==> src/rtl/move_select_pkg.sv <==
// Shared definitions for the move_select sequencer.
//   state_e      : sequencer FSM state encoding
//   FETCH_CNT_W  : width of the RAM latency counter (RAM_LATENCY 0..15)
package move_select_pkg;

  typedef enum logic [3:0] {
    ST_IDLE,
    ST_FETCH,
    ST_EVAL_REQ,
    ST_EVAL_WAIT,
    ST_CAPTURE,
    ST_NEXT,
    ST_TERMINAL,
    ST_DONE,
    ST_CLEAR
  } state_e;

  localparam int RAM_LATENCY_MAX = 15;
  localparam int FETCH_CNT_W     = 4;

endpackage

==> src/rtl/move_select_if.sv <==
// Bundle of the move_select handshake signals towards all_moves, evaluate
// and display_board, plus the result outputs.
//   slave  : seen from move_select (consumes list/eval status, drives
//            move_index, strobes and results)
//   master : seen from the surrounding system
interface move_select_if #(
  parameter int MAX_POSITIONS_LOG2 = 8,
  parameter int EVAL_WIDTH         = 22
);
  // all_moves side
  logic                          moves_ready;
  logic [MAX_POSITIONS_LOG2-1:0] move_count;
  logic                          mate;
  logic                          stalemate;
  logic                          white_to_move;
  logic [MAX_POSITIONS_LOG2-1:0] move_index;
  logic                          clear_moves;
  // evaluate side
  logic signed [EVAL_WIDTH-1:0]  eval;
  logic                          eval_valid;
  logic                          eval_start;
  logic                          clear_eval;
  // display_board side
  logic                          display_done;
  logic                          display_move;
  // results
  logic [MAX_POSITIONS_LOG2-1:0] best_index;
  logic signed [EVAL_WIDTH-1:0]  best_eval;
  logic                          result_valid;
  logic                          result_mate;
  logic                          result_stalemate;
  logic                          result_timeout;
  logic                          busy;

  modport slave (
    input  moves_ready, move_count, mate, stalemate, white_to_move,
           eval, eval_valid, display_done,
    output move_index, clear_moves, eval_start, clear_eval, display_move,
           best_index, best_eval, result_valid, result_mate,
           result_stalemate, result_timeout, busy
  );

  modport master (
    output moves_ready, move_count, mate, stalemate, white_to_move,
           eval, eval_valid, display_done,
    input  move_index, clear_moves, eval_start, clear_eval, display_move,
           best_index, best_eval, result_valid, result_mate,
           result_stalemate, result_timeout, busy
  );

endinterface

==> src/rtl/move_select_eval_best_tracker.sv <==
// Best-move register for move_select.
//   clear     : zero best_index/best_eval (start of a new list)
//   load      : best_index=0, best_eval=load_eval (mate/stalemate verdict)
//   update    : offer eval_in/index_in as a candidate
//   first     : candidate is move 0, always taken
//   stm_white : maximise when 1, minimise when 0 (signed compare)
// Strict compare means a tie keeps the earlier (lower) index.
module move_select_eval_best_tracker
  import move_select_pkg::*;
#(
  parameter int IDX_W  = 8,
  parameter int EVAL_W = 22
) (
  input  logic                     clk,
  input  logic                     reset,
  input  logic                     clear,
  input  logic                     load,
  input  logic signed [EVAL_W-1:0] load_eval,
  input  logic                     update,
  input  logic                     first,
  input  logic                     stm_white,
  input  logic [IDX_W-1:0]         index_in,
  input  logic signed [EVAL_W-1:0] eval_in,
  output logic [IDX_W-1:0]         best_index,
  output logic signed [EVAL_W-1:0] best_eval
);

  logic better;

  always_comb begin
    better = first || (stm_white ? (eval_in > best_eval) : (eval_in < best_eval));
  end

  always_ff @(posedge clk or negedge reset) begin
    if (!reset) begin
      best_index <= '0;
      best_eval  <= '0;
    end else if (clear) begin
      best_index <= '0;
      best_eval  <= '0;
    end else if (load) begin
      best_index <= '0;
      best_eval  <= load_eval;
    end else if (update && better) begin
      best_index <= index_in;
      best_eval  <= eval_in;
    end
  end

endmodule

==> src/rtl/move_select.sv <==
// Sequencer between all_moves and evaluate. Once moves_ready is seen it
// walks move_index over the list, requests an evaluation per move, keeps
// the best score for the side to move and reports it (or a mate/stalemate
// verdict), then pulses clear_moves so all_moves can restart.
//   clk, reset : clock, asynchronous active-low reset
//   bus        : move_select_if.slave (list status, eval handshake,
//                display handshake, results, busy)
module move_select
  import move_select_pkg::*;
#(
  parameter int MAX_POSITIONS_LOG2 = 8,
  parameter int EVAL_WIDTH         = 22,
  parameter int RAM_LATENCY        = 1,
  parameter int DISPLAY_EN         = 0,
  parameter int EVAL_TIMEOUT       = 1023
) (
  input  logic         clk,
  input  logic         reset,
  move_select_if.slave bus
);

  localparam int N      = MAX_POSITIONS_LOG2;
  localparam int WAIT_W = $clog2(EVAL_TIMEOUT + 1);
  localparam logic signed [EVAL_WIDTH-1:0] MATE_POS = {1'b0, {(EVAL_WIDTH-1){1'b1}}};
  localparam logic signed [EVAL_WIDTH-1:0] MATE_NEG = -MATE_POS;

  state_e                   state, state_nxt;
  logic                     stm_white;
  logic                     mate_q;
  logic                     stale_q;
  logic [N-1:0]             cnt;
  logic [FETCH_CNT_W-1:0]   fetch_cnt;
  logic [WAIT_W-1:0]        wait_cnt;
  logic                     eval_seen;
  logic                     disp_seen;
  logic signed [EVAL_WIDTH-1:0] eval_q;

  logic                     start;
  logic                     in_wait;
  logic                     fetch_last;
  logic                     capture_ready;
  logic                     wait_expired;
  logic                     timeout_abort;
  logic                     more_moves;
  logic [N:0]               index_inc;
  logic signed [EVAL_WIDTH-1:0] term_eval;

  // Datapath decodes shared by the FSM and the registers.
  always_comb begin
    start   = (state == ST_IDLE) && bus.moves_ready;
    in_wait = (state == ST_EVAL_WAIT);
    // Leaves FETCH after max(1, RAM_LATENCY) cycles.
    fetch_last = ({1'b0, fetch_cnt} + (FETCH_CNT_W+1)'(1)) >= (FETCH_CNT_W+1)'(RAM_LATENCY);
    // eval and display_done may arrive in either order; each is latched.
    capture_ready = (eval_seen || bus.eval_valid) &&
                    ((DISPLAY_EN == 0) || disp_seen || bus.display_done);
    wait_expired  = (wait_cnt == WAIT_W'(EVAL_TIMEOUT - 1));
    timeout_abort = in_wait && !capture_ready && wait_expired;
    // One extra bit so a full list of 2^N-1 moves cannot wrap the compare.
    index_inc  = {1'b0, bus.move_index} + (N+1)'(1);
    more_moves = index_inc < {1'b0, cnt};
    term_eval  = mate_q ? (stm_white ? MATE_NEG : MATE_POS) : '0;
  end

  // State register.
  // NOTE: sequential state uses non-blocking assignments so every register
  // samples pre-edge values regardless of statement order.
  always_ff @(posedge clk or negedge reset) begin
    if (!reset) state <= ST_IDLE;
    else        state <= state_nxt;
  end

  // Next-state logic.
  // NOTE: state_nxt gets a default before the case so no path leaves it
  // unassigned and no latch is inferred.
  always_comb begin
    state_nxt = state;
    case (state)
      ST_IDLE:      if (bus.moves_ready)
                      state_nxt = (bus.move_count == '0) ? ST_TERMINAL : ST_FETCH;
      ST_FETCH:     if (fetch_last) state_nxt = ST_EVAL_REQ;
      ST_EVAL_REQ:  state_nxt = ST_EVAL_WAIT;
      ST_EVAL_WAIT: if (capture_ready)     state_nxt = ST_CAPTURE;
                    else if (wait_expired) state_nxt = ST_DONE;
      ST_CAPTURE:   state_nxt = ST_NEXT;
      ST_NEXT:      state_nxt = more_moves ? ST_FETCH : ST_DONE;
      ST_TERMINAL:  state_nxt = ST_DONE;
      ST_DONE:      state_nxt = ST_CLEAR;
      // Hold until all_moves drops its level so a stale moves_ready
      // cannot start a second scan of the same list.
      ST_CLEAR:     if (!bus.moves_ready) state_nxt = ST_IDLE;
      default:      state_nxt = ST_IDLE;
    endcase
  end

  // Output decode.
  always_comb begin
    bus.eval_start   = (state == ST_EVAL_REQ);
    bus.display_move = (state == ST_EVAL_REQ) && (DISPLAY_EN != 0);
    bus.clear_eval   = (state == ST_CAPTURE);
    bus.result_valid = (state == ST_DONE);
    bus.clear_moves  = (state == ST_DONE);
    bus.busy         = (state != ST_IDLE);
  end

  // Latched list parameters, counters, handshake latches, sticky flags.
  always_ff @(posedge clk or negedge reset) begin
    if (!reset) begin
      stm_white            <= 1'b0;
      mate_q               <= 1'b0;
      stale_q              <= 1'b0;
      cnt                  <= '0;
      fetch_cnt            <= '0;
      wait_cnt             <= '0;
      eval_seen            <= 1'b0;
      disp_seen            <= 1'b0;
      eval_q               <= '0;
      bus.move_index       <= '0;
      bus.result_mate      <= 1'b0;
      bus.result_stalemate <= 1'b0;
      bus.result_timeout   <= 1'b0;
    end else begin
      fetch_cnt <= (state == ST_FETCH) ? fetch_cnt + FETCH_CNT_W'(1) : '0;
      wait_cnt  <= in_wait ? wait_cnt + WAIT_W'(1) : '0;
      eval_seen <= in_wait && (eval_seen || bus.eval_valid);
      disp_seen <= in_wait && (disp_seen || bus.display_done);
      if (in_wait && bus.eval_valid && !eval_seen) eval_q <= bus.eval;

      if (start) begin
        stm_white            <= bus.white_to_move;
        cnt                  <= bus.move_count;
        mate_q               <= bus.mate;
        stale_q              <= bus.stalemate;
        bus.move_index       <= '0;
        bus.result_mate      <= 1'b0;
        bus.result_stalemate <= 1'b0;
        bus.result_timeout   <= 1'b0;
      end

      if (state == ST_NEXT && more_moves) bus.move_index <= index_inc[N-1:0];

      // Mate takes precedence if both verdicts are (inconsistently) set.
      if (state == ST_TERMINAL) begin
        bus.result_mate      <= mate_q;
        bus.result_stalemate <= !mate_q && stale_q;
      end

      if (timeout_abort) bus.result_timeout <= 1'b1;
    end
  end

  move_select_eval_best_tracker #(
    .IDX_W  (N),
    .EVAL_W (EVAL_WIDTH)
  ) u_tracker (
    .clk        (clk),
    .reset      (reset),
    .clear      (start),
    .load       (state == ST_TERMINAL),
    .load_eval  (term_eval),
    .update     (state == ST_CAPTURE),
    .first      (bus.move_index == '0),
    .stm_white  (stm_white),
    .index_in   (bus.move_index),
    .eval_in    (eval_q),
    .best_index (bus.best_index),
    .best_eval  (bus.best_eval)
  );

endmodule
==> src/flat_wrapper.sv <==
// flat-port wrapper written by rule: the top's interface ports become plain ports
module move_select_flat import move_select_pkg::*;
#(
  parameter int MAX_POSITIONS_LOG2 = 8,
  parameter int EVAL_WIDTH         = 22,
  parameter int RAM_LATENCY        = 1,
  parameter int DISPLAY_EN         = 0,
  parameter int EVAL_TIMEOUT       = 1023
)
  (clk, reset, bus_moves_ready, bus_move_count, bus_mate, bus_stalemate, bus_white_to_move, bus_eval, bus_eval_valid, bus_display_done, bus_move_index, bus_clear_moves, bus_eval_start, bus_clear_eval, bus_display_move, bus_best_index, bus_best_eval, bus_result_valid, bus_result_mate, bus_result_stalemate, bus_result_timeout, bus_busy);
  move_select_if #(.MAX_POSITIONS_LOG2(MAX_POSITIONS_LOG2), .EVAL_WIDTH(EVAL_WIDTH)) bus_i ();
  input  logic clk;
  input  logic reset;
  input wire logic [$bits(bus_i.moves_ready)-1:0] bus_moves_ready;
  input wire logic [$bits(bus_i.move_count)-1:0] bus_move_count;
  input wire logic [$bits(bus_i.mate)-1:0] bus_mate;
  input wire logic [$bits(bus_i.stalemate)-1:0] bus_stalemate;
  input wire logic [$bits(bus_i.white_to_move)-1:0] bus_white_to_move;
  input wire logic [$bits(bus_i.eval)-1:0] bus_eval;
  input wire logic [$bits(bus_i.eval_valid)-1:0] bus_eval_valid;
  input wire logic [$bits(bus_i.display_done)-1:0] bus_display_done;
  output wire logic [$bits(bus_i.move_index)-1:0] bus_move_index;
  output wire logic [$bits(bus_i.clear_moves)-1:0] bus_clear_moves;
  output wire logic [$bits(bus_i.eval_start)-1:0] bus_eval_start;
  output wire logic [$bits(bus_i.clear_eval)-1:0] bus_clear_eval;
  output wire logic [$bits(bus_i.display_move)-1:0] bus_display_move;
  output wire logic [$bits(bus_i.best_index)-1:0] bus_best_index;
  output wire logic [$bits(bus_i.best_eval)-1:0] bus_best_eval;
  output wire logic [$bits(bus_i.result_valid)-1:0] bus_result_valid;
  output wire logic [$bits(bus_i.result_mate)-1:0] bus_result_mate;
  output wire logic [$bits(bus_i.result_stalemate)-1:0] bus_result_stalemate;
  output wire logic [$bits(bus_i.result_timeout)-1:0] bus_result_timeout;
  output wire logic [$bits(bus_i.busy)-1:0] bus_busy;
  assign bus_i.moves_ready = bus_moves_ready;
  assign bus_i.move_count = bus_move_count;
  assign bus_i.mate = bus_mate;
  assign bus_i.stalemate = bus_stalemate;
  assign bus_i.white_to_move = bus_white_to_move;
  assign bus_i.eval = bus_eval;
  assign bus_i.eval_valid = bus_eval_valid;
  assign bus_i.display_done = bus_display_done;
  assign bus_move_index = bus_i.move_index;
  assign bus_clear_moves = bus_i.clear_moves;
  assign bus_eval_start = bus_i.eval_start;
  assign bus_clear_eval = bus_i.clear_eval;
  assign bus_display_move = bus_i.display_move;
  assign bus_best_index = bus_i.best_index;
  assign bus_best_eval = bus_i.best_eval;
  assign bus_result_valid = bus_i.result_valid;
  assign bus_result_mate = bus_i.result_mate;
  assign bus_result_stalemate = bus_i.result_stalemate;
  assign bus_result_timeout = bus_i.result_timeout;
  assign bus_busy = bus_i.busy;
  move_select #(.MAX_POSITIONS_LOG2(MAX_POSITIONS_LOG2), .EVAL_WIDTH(EVAL_WIDTH), .RAM_LATENCY(RAM_LATENCY), .DISPLAY_EN(DISPLAY_EN), .EVAL_TIMEOUT(EVAL_TIMEOUT)) u_core (.clk(clk), .reset(reset), .bus(bus_i));
endmodule
==> config.mk <==
export PLATFORM = ihp-sg13g2
export DESIGN_NAME = move_select_flat
export DESIGN_NICKNAME = d
export VERILOG_FILES = /design/src/rtl/move_select_pkg.sv /design/src/rtl/move_select_if.sv /design/src/rtl/move_select_eval_best_tracker.sv /design/src/rtl/move_select.sv /design/src/flat_wrapper.sv
export SDC_FILE = /design/constraint.sdc
export NUM_CORES = 1
export LEC_CHECK = 0
export ABC_AREA = 1
export BUFFER_PORTS_ARGS = -buffer_cell sg13g2_buf_2
export CORE_MARGIN = 25
export CORE_UTILIZATION = 45
export CTS_BUF_LIST = sg13g2_buf_8 sg13g2_buf_16
export CTS_CLUSTER_DIAMETER = 120
export DETAILED_ROUTE_END_ITERATION = 7
export GPL_ROUTABILITY_DRIVEN = 0
export GPL_TIMING_DRIVEN = 0
export PLACE_DENSITY = 0.74
export SLEW_MARGIN = 15
export SYNTH_ARGS = -nofsm -noshare
export SYNTH_HDL_FRONTEND = slang
export SYNTH_HIERARCHICAL = 1
export SYNTH_SLANG_ARGS = --single-unit
==> constraint.sdc <==
create_clock -name clk -period 1.94 [get_ports clk]
set_clock_uncertainty 0.1 [all_clocks]
set_input_delay 0.097 -clock clk [delete_from_list [all_inputs] [get_ports clk]]
set_output_delay 0.097 -clock clk [all_outputs]
set_load 0.01 [all_outputs]
==> results of run 1 <==
-- critical path, delay by kind of cell, from the launching register on --
kind          cells  cell delay (ns)
simple gates     18             1.06
buf+inv           6             0.51
flops             1             0.20
-- timing repair --
item,CTS,global route
resized for setup,35,35
setup buffers,11,6
hold buffers,35,0
endpoints found under the hold margin,36,0
endpoints found under the setup margin,34,38
pin swaps,7,8
-- routing by layer --
layer,global-route usage [%],vias to the layer above,wire (µm)
Metal1,-,2531,-
Metal2,20.26,2215,11450
Metal3,11.40,196,8593
Metal4,0.1819,0,1134
Metal5,0,-,0
-- cell usage in the layout (no fill, tap or decap), types with 2 or more instances in the layout --
cell           instances
and2_1                 3
nand3_1               52
buf_2                 92
a22oi_1                2
nand2_2               55
nor4_2                 2
nand2b_1              12
dlygate4sd3_1         35
nand4_1               13
nor2_2                 5
nor4_1                 2
a21oi_2                2
mux2_1                24
o21ai_1               12
xnor2_1                8
buf_8                  9
dfrbpq_1              81
a21oi_1               17
inv_2                  3
dfrbpq_2               8
nor3_2                 3
nor2b_1               19
nor3_1                38
nor2_1                93
buf_4                  5
buf_16                18
nand3b_1               2
nand2_1               77
inv_1                 71
nand2b_2               5
and3_1                 3
buf_1                 63
-- power groups by stage --
| stage | registers (mW) | clock network [mW] | logic (mW) |
|---|---|---|---|
| CTS | 3.96 | 1.84 | 3.42 |
| floorplan | 3.91 | 0 | 2.05 |
| detailed placement | 3.97 | 0 | 3.05 |
| global route | 4.05 | 1.90 | 3.97 |
| global placement | 3.96 | 0 | 2.81 |
| finish | 3.97 | 1.80 | 3.61 |
-- logic make-up (layout without fill, tap and decap cells) --
logic type / count (synthesis) / after routing
and+or+nand+nor: 385 / 385
buffers and inverters: 95 / 297
DFF: 89 / 89
AOI/OAI and AO/OA: 35 / 35
muxes: 24 / 24
xor gates and xnor gates: 9 / 9
other: 1 / 1
-- final timing paths --
| check | depth (start not counted) | from | to | slack [ns] |
|---|---|---|---|---|
| setup reg to reg | 24 | u_core/eval_q[8] | u_core/u_tracker/best_eval[9] | -0.04 |
| min in group asynchronous | 3 | reset | u_core/cnt[3] | 0.22 |
| setup / recovery | 24 | u_core/eval_q[8] | u_core/u_tracker/best_eval[9] | -0.04 |
| hold reg to reg | 1 | u_core/wait_cnt[0] | u_core/wait_cnt[0] | 0.18 |
| hold / removal | 1 | u_core/wait_cnt[0] | u_core/wait_cnt[0] | 0.18 |
| max in group asynchronous | 4 | reset | u_core/eval_q[1] | 1.16 |
-- metrics by stage --
step / utilization, % / worst slack, ns
finish: 60.88 / -0.03758
global route: 60.88 / -0.1464
CTS: 59.93 / -0.005455
detailed placement: 51.69 / -0.2954
global placement: 50.05 / 0.1072
floorplan: - / 0.3399
-- layout make-up --
class                      instances  area share, %
clock inverter                     7         0.3149
clock buffer                      17          6.194
inverter                          68          3.209
multi-input combinational        453          35.75
tie                                1        0.05999
buffer                            27          2.370
timing repair buffer             178          15.94
sequential                        89          36.16
-- state kept, by name, summed over array words and instances (netlist names) --
name	count
u_core/bus.result_stalemate	1
u_core/u_tracker/best_index	8
u_core/state	4
u_core/eval_q	22
u_core/stale_q	1
u_core/bus.result_mate	1
u_core/eval_seen	1
u_core/wait_cnt	10
u_core/bus.result_timeout	1
u_core/cnt	8
u_core/u_tracker/best_eval	22
u_core/bus.move_index	8
u_core/mate_q	1
u_core/stm_white	1
==> reports/metrics.cfg, run 1 <==
[run_status]
run_status = complete, but fails checks
failing_checks = max-fanout violations, negative setup slack

[worst_setup_path]
timing.critical_path.cells = inv_1 > nand2_2 > nand3_1 > buf_2 > nor3_2 > nand2_2 > nand2_2 > nand2_2 > nand2_2 > nand2_2 > nand2_2 > nand2_2 > nand2_2 > nand2_2 > nand2_2 > nand3_1 > buf_4 > buf_8 > nand2_2 > nand2_2 > buf_8 > buf_16 > nand2_2 > nand2_2
crit_path_frequent_cell = nand2_2
critical_path_peak_fanout = 8
critical-path-slowest-cell = dfrbpq_2
end_kind = flip-flop
critPathLaunchType = flip-flop
path_class = flip-flop to flip-flop
worst_ep_required_time_ns = 2.02
worst_ep_arrival_time_ns = 2.06
critPathMaxStageDelay_ns = 0.20

[cts]
cts_tree = built
tritoncts.num_buffers = 17
h-tree-depth = 4
clock_latency_ns = 0.30
cts.reportedPaths.clkPinSlew_ns = 0.03
cts.sink_count = 89
clk_path_buf_depth = 2
cts_root_buf = buf_8

[synthesis]
ys_seq_elements = 89
cell_types_with_the_highest_counts_after_synthesis = nand2_1, nor2_1, dfrbpq_1
synthesis.area_per_instance_um2 = 14.42
post_synth_inst_count = 638
synthTopCellsByArea = dfrbpq_1, nand2_1, nor2_1, nand3_1, mux2_1
library_cell_occupying_the_most_area_in_the_post_synthesis_netlist = dfrbpq_1
ys_types = 34
yosys_most_used_dff = dfrbpq_1
synth_simple_gate_area_share_pct = 35.69
netlist_area_um2 = 9201
synth.yosys.seq_area_share_pct = 47.39
yosys.area_share.xor_xnor_pct = 1.420
synth-compound-area-share_pct = 3.707
synth_mux_area_share_pct = 4.733
synthDominantCellAreaShare_pct = 47.39
synthMostInstantiatedCell = nand2_1
syn-num-nets = 676
ys.warnings.count = 5
synth_comb_area_leader = simple AND/OR/NAND/NOR gates

[floorplan]
rows = 37
die_area_um2 = 37250
pin_count = 85
start_util_pct = 46.30
core_um2 = 19870
die_w_um = 193.0
fp.dieH_um = 193.0
taps = 0

[power]
powerDensity_nw_per_um2 = 776.1
proportion_of_power_drawn_by_combinational_gates_pct = 38.5
p_seq_share_pct = 42.3
swShare_pct = 31.06
report.power.total_mw = 9.389
vdd_ir_drop_max_v = 0.009861
total_switching_power_mw = 2.916
clockPowerShare_pct = 19.2
p_int_mw = 6.473
power.leakage_nw = 576.0

[finish]
share_of_cells_above_drive_strength_1_pct = 24.76
insertedDiodeCount = 0
final_cells = 840
multi_input_comb_area_um2 = 4326
layout.nets = 873
fin_area_um2 = 12100
area_growth_from_synthesis_to_layout_pct = 31.49
ff_latch_area_um2 = 4375
fill_cell_instance_count_of_the_final_layout = 1039

[detailed_routing]
route.final.wire_length_um = 21180
drc = 0
drt.antenna.violating_nets = 0
detailedRoute.firstPassIterationCount = 5
dr_total_vias = 4942
detailedRoute.firstIterationViolations = 335
drt-vias-per-instance = 5.883
wl_per_cell_um = 25.21

[worst_hold_path]
min-delay-path-class = flip-flop to flip-flop

[timing]
fmax_mhz = 505.7
tns_ns = -0.4985
period_minus_slack_ns = 1.978
max_slew.worst_pin.slew_ns = 0.2992
report.final.slew_viol_count = 0
postLayoutSetupSlackWorst_ns = -0.03758
timing.final.crit_share_pct = 101.9
report.final.setup_viol = 22
timing.hold.ws_ns = 0.1849
slew-limit-headroom_pct = 88.07
finalHoldViolations = 0
rsz_0062_raised_after_global_routing = yes
drv_fanout = 1

[placement]
placed_cells = 765
io_buffer_count = 82
postPlaceCellArea_um2 = 10270
dpl.hpwl_um = 16280

[job]
drv.max_cap_violation_count = 0

[global_route]
groute.usage.overall_pct = 7.704
grt_first_pass_wirelength_um = 32850
grt-ovfl-total = 0
first_global_vias = 4858
grt_max_degree = 17
initial_antenna_violation_count = 0

Power figures use the tool's default switching activity.
==> inputs of run 2 (changes only) <==
--- a/config.mk
+++ b/config.mk
@@ -14,6 +14,7 @@
 export DETAILED_ROUTE_END_ITERATION = 7
 export GPL_ROUTABILITY_DRIVEN = 0
 export GPL_TIMING_DRIVEN = 0
+export MAX_ROUTING_LAYER = Metal4
 export PLACE_DENSITY = 0.74
 export SLEW_MARGIN = 15
 export SYNTH_ARGS = -nofsm -noshare
==> run 2 against run 1 <==
The run still ends with max-fanout violations, negative setup slack unresolved. Via count increased by 0.16%. Largest cell class unchanged. Sequential share of layout area stayed put. Power is 0.19% higher. Sequential power is essentially flat. Flip-flop and latch count is the same. Critical path depth did not move. Global-route usage up 3.0 points. Count of clock-buffer cells in the layout stayed put. Combinational power barely moved. Hold slack worse by 0.00070 ns.
==> reports/metrics.cfg, run 2 (synthesis results as in run 1) <==
[run_status]
run_status = complete, but fails checks
failing_checks = max-fanout violations, negative setup slack

[finish]
layout.core_utilization_pct = 60.88  ; unchanged
share_of_cells_above_drive_strength_1_pct = 24.76  ; unchanged
layout.nets = 873  ; unchanged
insertedDiodeCount = 0  ; unchanged
reg_top3 = u_core/eval_q (22), u_core/u_tracker/best_eval (22), u_core/wait_cnt (10)
layout_common_cells = buf_2, nor2_1, dfrbpq_1
fill_cell_instance_count_of_the_final_layout = 1038  ; -0.096%
area_growth_from_synthesis_to_layout_pct = 31.49  ; unchanged

[detailed_routing]
detailedRoute.firstPassIterationCount = 5  ; unchanged
wl_per_cell_um = 25.31  ; +0.37%
detailedRoute.firstIterationViolations = 328  ; -2.1%
route.final.wire_length_um = 21260  ; +0.37%
drt.antenna.violating_nets = 0  ; unchanged
route.metal4.wl_um = 1036  ; -8.6%
drt-vias-per-instance = 5.893  ; +0.16%
dr_total_vias = 4950  ; +0.16%
wirelength_metal2_um = 11590  ; +1.2%
route.metal3.wl_um = 8627  ; +0.40%
drc = 0  ; unchanged

[timing]
finalHoldViolations = 0  ; unchanged
max_slew.worst_pin.slew_ns = 0.2745  ; -0.02469 ns
slew-limit-headroom_pct = 89.05  ; +0.98 points
fmax_mhz = 507.2  ; +0.29%
period_minus_slack_ns = 1.972  ; -0.005797 ns
timing.hold.ws_ns = 0.1842  ; -0.0006950 ns
rsz_0062_raised_after_global_routing = yes
report.final.slew_viol_count = 0  ; unchanged
drv_fanout = 1  ; unchanged
timing.final.crit_share_pct = 101.6  ; -0.30 points
report.final.setup_viol = 21  ; -4.5%
postLayoutSetupSlackWorst_ns = -0.03178  ; +0.005797 ns

[global_route]
grt_first_pass_wirelength_um = 33030  ; +0.55%
first_global_vias = 4867  ; +0.19%
groute.usage.overall_pct = 10.71  ; +3.0 points
initial_antenna_violation_count = 0  ; unchanged
grt_max_degree = 17  ; unchanged
grt-ovfl-total = 0  ; unchanged

[worst_setup_path]
timing.reg2reg.worst_path_depth = 24  ; unchanged
critPathLaunchType = flip-flop
end_kind = flip-flop
worst_ep_arrival_time_ns = 2.05  ; about the same
worst_ep_required_time_ns = 2.02  ; about the same
path_class = flip-flop to flip-flop
critical_path_peak_fanout = 8  ; unchanged

[cts]
cts_tree = built
cts_root_buf = buf_8
tritoncts.num_buffers = 17  ; unchanged
clock_latency_ns = 0.29  ; about the same
h-tree-depth = 4  ; unchanged
cts.sink_count = 89  ; unchanged
cts.reportedPaths.clkPinSlew_ns = 0.03  ; about the same
clk_path_buf_depth = 2  ; unchanged

[floorplan]
rows = 37  ; unchanged
start_util_pct = 46.30  ; unchanged
taps = 0  ; unchanged
die_area_um2 = 37250  ; unchanged
fp.dieH_um = 193.0  ; unchanged
core_um2 = 19870  ; unchanged
pin_count = 85  ; unchanged
die_w_um = 193.0  ; unchanged

[placement]
io_buffer_count = 82  ; unchanged
dpl.hpwl_um = 16280  ; unchanged

[power]
vdd_ir_drop_max_v = 0.009105  ; -7.7%
powerDensity_nw_per_um2 = 777.6  ; +0.19%
power.leakage_nw = 576.0  ; about the same
report.power.total_mw = 9.407  ; +0.19%

[worst_hold_path]
whs_path_depth = 1  ; unchanged
min-delay-path-class = flip-flop to flip-flop

[job]
drv.max_cap_violation_count = 0  ; unchanged

run 2: cell count changes in the layout (fill, tap and decap cells not counted):
cell     delta
nor2_1      -1
nand2_1     +1
nand2_2     -1
nor2_2      +1
run 2: worst max-delay path: stages (launching register included):
cell and delay [ns]:
dfrbpq_2 0.20, inv_1 0.03, nand2_1 0.04, nand3_1 0.11
buf_2 0.11, nor3_2 0.10, nand2_2 0.08, nand2_2 0.04
nand2_2 0.05, nand2_2 0.04, nand2_2 0.05, nand2_2 0.04
nand2_2 0.05, nand2_2 0.04, nand2_2 0.05, nand2_2 0.03
nand3_1 0.08, buf_4 0.09, buf_8 0.07, nand2_2 0.06
nand2_2 0.12, buf_8 0.12, buf_16 0.08, nand2_2 0.03
nand2_2 0.05
run 2: layer usage:
metal	vias to the layer above	global-route usage (%)	part of all wire, %
Metal1	2532	-	-
Metal2	2230	20.39	55
Metal3	188	11.37	41
Metal4	0	0.1819	4.9
Metal5	-	-	0
run 2: repair_timing:
action,CTS,global route
pin swaps,7,7
endpoints found under the hold margin,36,0
setup endpoints to repair,34,38
setup buffers,11,6
hold buffers,35,0
resized for setup,35,35
run 2: worst paths after layout:
kind	slack (ns)	start	to
hold reg to reg	0.18	u_core/wait_cnt[0]	u_core/wait_cnt[0]
max in group asynchronous	1.16	reset	u_core/eval_q[17]
setup / recovery	-0.03	u_core/eval_q[8]	u_core/u_tracker/best_eval[9]
setup reg to reg	-0.03	u_core/eval_q[8]	u_core/u_tracker/best_eval[9]
hold / removal	0.18	u_core/wait_cnt[0]	u_core/wait_cnt[0]
min in group asynchronous	0.22	reset	u_core/cnt[3]
run 2: layout make-up:
| cell class | instances | area [µm²] | share of cell area (%) |
|---|---|---|---|
| inverter | 68 | 388.3 | 3.209 |
| tie | 1 | 7.258 | 0.05999 |
| multi-input combinational | 453 | 4326 | 35.75 |
| timing repair buffer | 178 | 1929 | 15.94 |
| sequential | 89 | 4375 | 36.16 |
| buffer | 27 | 286.7 | 2.370 |
| clock buffer | 17 | 749.3 | 6.194 |
| clock inverter | 7 | 38.10 | 0.3149 |
run 2: metrics by stage:
step           cell area, µm²  worst slack (ns)    TNS, ns  std cells
2_1_floorplan            9201            0.3399          0        638
3_3_place_gp             9945            0.1072          0        720
3_5_place_dp            10270           -0.2954     -6.727        765
4_1_cts                 11910         -0.005455  -0.008878        834
5_1_grt                 12100           -0.1435     -3.188        840
6_report                12100          -0.03178    -0.3649        840
run 2: report_power, final:
part	internal (mW)	switching, mW
Clock	1.24	0.565
Sequential	3.52	0.456
Combinational	1.71	1.91
==> inputs of run 3 (changes only) <==
--- a/config.mk
+++ b/config.mk
@@ -7,15 +7,14 @@
 export LEC_CHECK = 0
 export ABC_AREA = 1
 export BUFFER_PORTS_ARGS = -buffer_cell sg13g2_buf_2
-export CORE_MARGIN = 25
 export CORE_UTILIZATION = 45
 export CTS_BUF_LIST = sg13g2_buf_8 sg13g2_buf_16
 export CTS_CLUSTER_DIAMETER = 120
 export DETAILED_ROUTE_END_ITERATION = 7
 export GPL_ROUTABILITY_DRIVEN = 0
 export GPL_TIMING_DRIVEN = 0
-export MAX_ROUTING_LAYER = Metal4
 export PLACE_DENSITY = 0.74
+export RECOVER_POWER = 50
 export SLEW_MARGIN = 15
 export SYNTH_ARGS = -nofsm -noshare
 export SYNTH_HDL_FRONTEND = slang
==> run 3 against run 2 <==
Critical path type unchanged. Power is 1.7% lower. Clock power hardly changed. Wire length is 3.3% lower. Sequential power hardly changed. Final area is 0.46% lower. Global-route usage is 1.8 points lower. The flow finishes with violations (max-fanout violations). Non-clock buffer count is 4 higher. Sequential share of layout area is 0.20 points higher.
==> reports/metrics.cfg, run 3 (synthesis results as in run 1) <==
[worst_setup_path]
worst_ep_required_time_ns = 2.02  ; about the same
path_class = flip-flop to flip-flop
worst_ep_arrival_time_ns = 1.94  ; -0.11 ns
timing.reg2reg.worst_path_depth = 21  ; -13%
end_kind = flip-flop
critical_path_peak_fanout = 8  ; unchanged
critPathLaunchType = flip-flop

[finish]
fill_cell_instance_count_of_the_final_layout = 1058  ; +1.9%
layout_common_cells = nor2_1, nand2_1, buf_1
share_of_cells_above_drive_strength_1_pct = 21.92  ; -2.8 points
insertedDiodeCount = 0  ; unchanged
layout.core_utilization_pct = 60.40  ; -0.49 points
reg_top3 = u_core/eval_q (22), u_core/u_tracker/best_eval (22), u_core/wait_cnt (10)
final_common_cell = nor2_1
area_growth_from_synthesis_to_layout_pct = 30.88
layout.nets = 877  ; +0.46%

[detailed_routing]
drt.antenna.violating_nets = 0  ; unchanged
wl_per_cell_um = 24.34  ; -3.8%
route.metal4.wl_um = 1013  ; -2.2%
detailedRoute.firstPassIterationCount = 4  ; -1
route.metal3.wl_um = 8385  ; -2.8%
wirelength_metal2_um = 11150  ; -3.9%
drc = 0  ; unchanged
route.final.wire_length_um = 20550  ; -3.3%
dr_total_vias = 4903  ; -0.95%
drt-vias-per-instance = 5.809  ; -1.4%
detailedRoute.firstIterationViolations = 277  ; -16%

[floorplan]
start_util_pct = 46.15  ; -0.16 points
die_area_um2 = 31680  ; -15%
taps = 0  ; unchanged
core_um2 = 19940  ; +0.34%
fp.dieH_um = 178.0  ; -7.8%
rows = 37  ; unchanged
pin_count = 85  ; unchanged
die_w_um = 178.0  ; -7.8%

[timing]
slew-limit-headroom_pct = 88.66  ; -0.40 points
timing.hold.ws_ns = 0.1878  ; +0.003631 ns
timing.final.crit_share_pct = 95.71  ; -5.9 points
finalHoldViolations = 0  ; unchanged
fmax_mhz = 538.6  ; +6.2%
report.final.slew_viol_count = 0  ; unchanged
drv_fanout = 1  ; unchanged
max_slew.worst_pin.slew_ns = 0.2845  ; +0.009932 ns
rsz_0062_raised_after_global_routing = yes
report.final.setup_viol = 0  ; -100%
period_minus_slack_ns = 1.857  ; -0.1150 ns

[cts]
cts_root_buf = buf_8
h-tree-depth = 4  ; unchanged
clock_latency_ns = 0.30  ; about the same
clk_path_buf_depth = 2  ; unchanged
cts_tree = built
cts.reportedPaths.clkPinSlew_ns = 0.03  ; about the same
cts.sink_count = 89  ; unchanged
tritoncts.num_buffers = 17  ; unchanged

[placement]
dpl.hpwl_um = 15660  ; -3.8%
io_buffer_count = 82  ; unchanged

[global_route]
groute.usage.overall_pct = 8.876  ; -1.8 points
grt_first_pass_wirelength_um = 31900  ; -3.4%
grt-ovfl-total = 0  ; unchanged
grt_max_degree = 17  ; unchanged
first_global_vias = 4872  ; +0.10%
initial_antenna_violation_count = 0  ; unchanged

[run_status]
failing_checks = max-fanout violations
run_status = complete, but fails checks

[power]
proportion_of_power_drawn_by_combinational_gates_pct = 37.3  ; -1.2 points
vdd_ir_drop_max_v = 0.01147  ; +26%
swShare_pct = 31.05  ; -0.13 points
p_int_mw = 6.377  ; -1.5%
power.leakage_nw = 581.8  ; +1.0%
powerDensity_nw_per_um2 = 768.1  ; -1.2%
clockPowerShare_pct = 19.7  ; +0.5 points
p_seq_share_pct = 43.0  ; +0.8 points
total_switching_power_mw = 2.872  ; -2.1%

[worst_hold_path]
min-delay-path-class = flip-flop to flip-flop
whs_path_depth = 1  ; unchanged

[job]
drv.max_cap_violation_count = 0  ; unchanged

## run 3: changes by cell type in the layout (fill, tap and decap cells not counted), sizes merged
cell  change
buf       +4
## run 3: final cells by class
type | instances | area [µm²] | area share (%)
timing repair buffer | 182 | 1891 | 15.70
clock inverter | 7 | 38.10 | 0.3164
tie | 1 | 7.258 | 0.06027
clock buffer | 17 | 749.3 | 6.223
buffer | 27 | 277.6 | 2.305
multi-input combinational | 453 | 4315 | 35.83
inverter | 68 | 386.5 | 3.209
sequential | 89 | 4378 | 36.36
## run 3: metal layers
layer   up-vias  track usage (%)  part of all wire, %
Metal1     2526                -                    -
Metal4        0          0.09994                  4.9
Metal5        -                0                    0
Metal2     2208            23.13                   54
Metal3      169            13.33                   41
## run 3: path summary, 6_finish.rpt
check | start | end | slack [ns]
worst max register to register | u_core/u_tracker/best_eval[7] | u_core/u_tracker/best_eval[18] | 0.08
worst max-delay path | u_core/u_tracker/best_eval[7] | u_core/u_tracker/best_eval[18] | 0.08
worst min-delay path | u_core/wait_cnt[0] | u_core/wait_cnt[0] | 0.19
worst min register to register | u_core/wait_cnt[0] | u_core/wait_cnt[0] | 0.19
max in group asynchronous | reset | u_core/u_tracker/best_eval[13] | 1.11
min in group asynchronous | reset | u_core/cnt[3] | 0.23
## run 3: critical path, cell delays in order, from the launching register on
cell and delay, ns:
dfrbpq_2 0.20, nand2b_2 0.10, nand3_1 0.14, nor3_2 0.13
nand2_1 0.08, nand2_1 0.04, nand2_1 0.05, nand2_1 0.05
nand2_2 0.05, nand2_2 0.04, nand2_2 0.05, nand2_2 0.04
nand2_2 0.05, nand2_2 0.03, nand3_1 0.07, buf_4 0.09
nand2_2 0.06, nand2_2 0.11, buf_8 0.11, buf_16 0.08
nand2_2 0.04, nand2_2 0.05
## run 3: repair_timing
item,in CTS,in global routing
setup buffers,15,7
gates resized for setup,31,32
pin swaps,12,10
hold endpoints to repair,36,0
endpoints found under the setup margin,34,38
hold buffers,35,0
## run 3: power groups by stage
stage	registers, mW	clock network, mW	logic, mW
floorplan	3.91	0	2.05
global placement	3.97	0	2.78
detailed placement	3.98	0	3.03
CTS	3.97	1.85	3.32
global route	4.05	1.93	3.81
finish	3.98	1.82	3.45
## run 3: per-stage QoR
stage	power, mW	cells	worst slack (ns)	setup TNS, ns	cell area (µm²)
2_1_floorplan	5.955	638	0.3399	0	9201
3_3_place_gp	6.749	720	0.1049	0	9945
3_5_place_dp	7.004	765	-0.3131	-6.800	10270
4_1_cts	9.136	838	-0.009843	-0.02374	11880
5_1_grt	9.789	844	-0.03945	-0.4379	12040
6_report	9.250	844	0.08322	0	12040
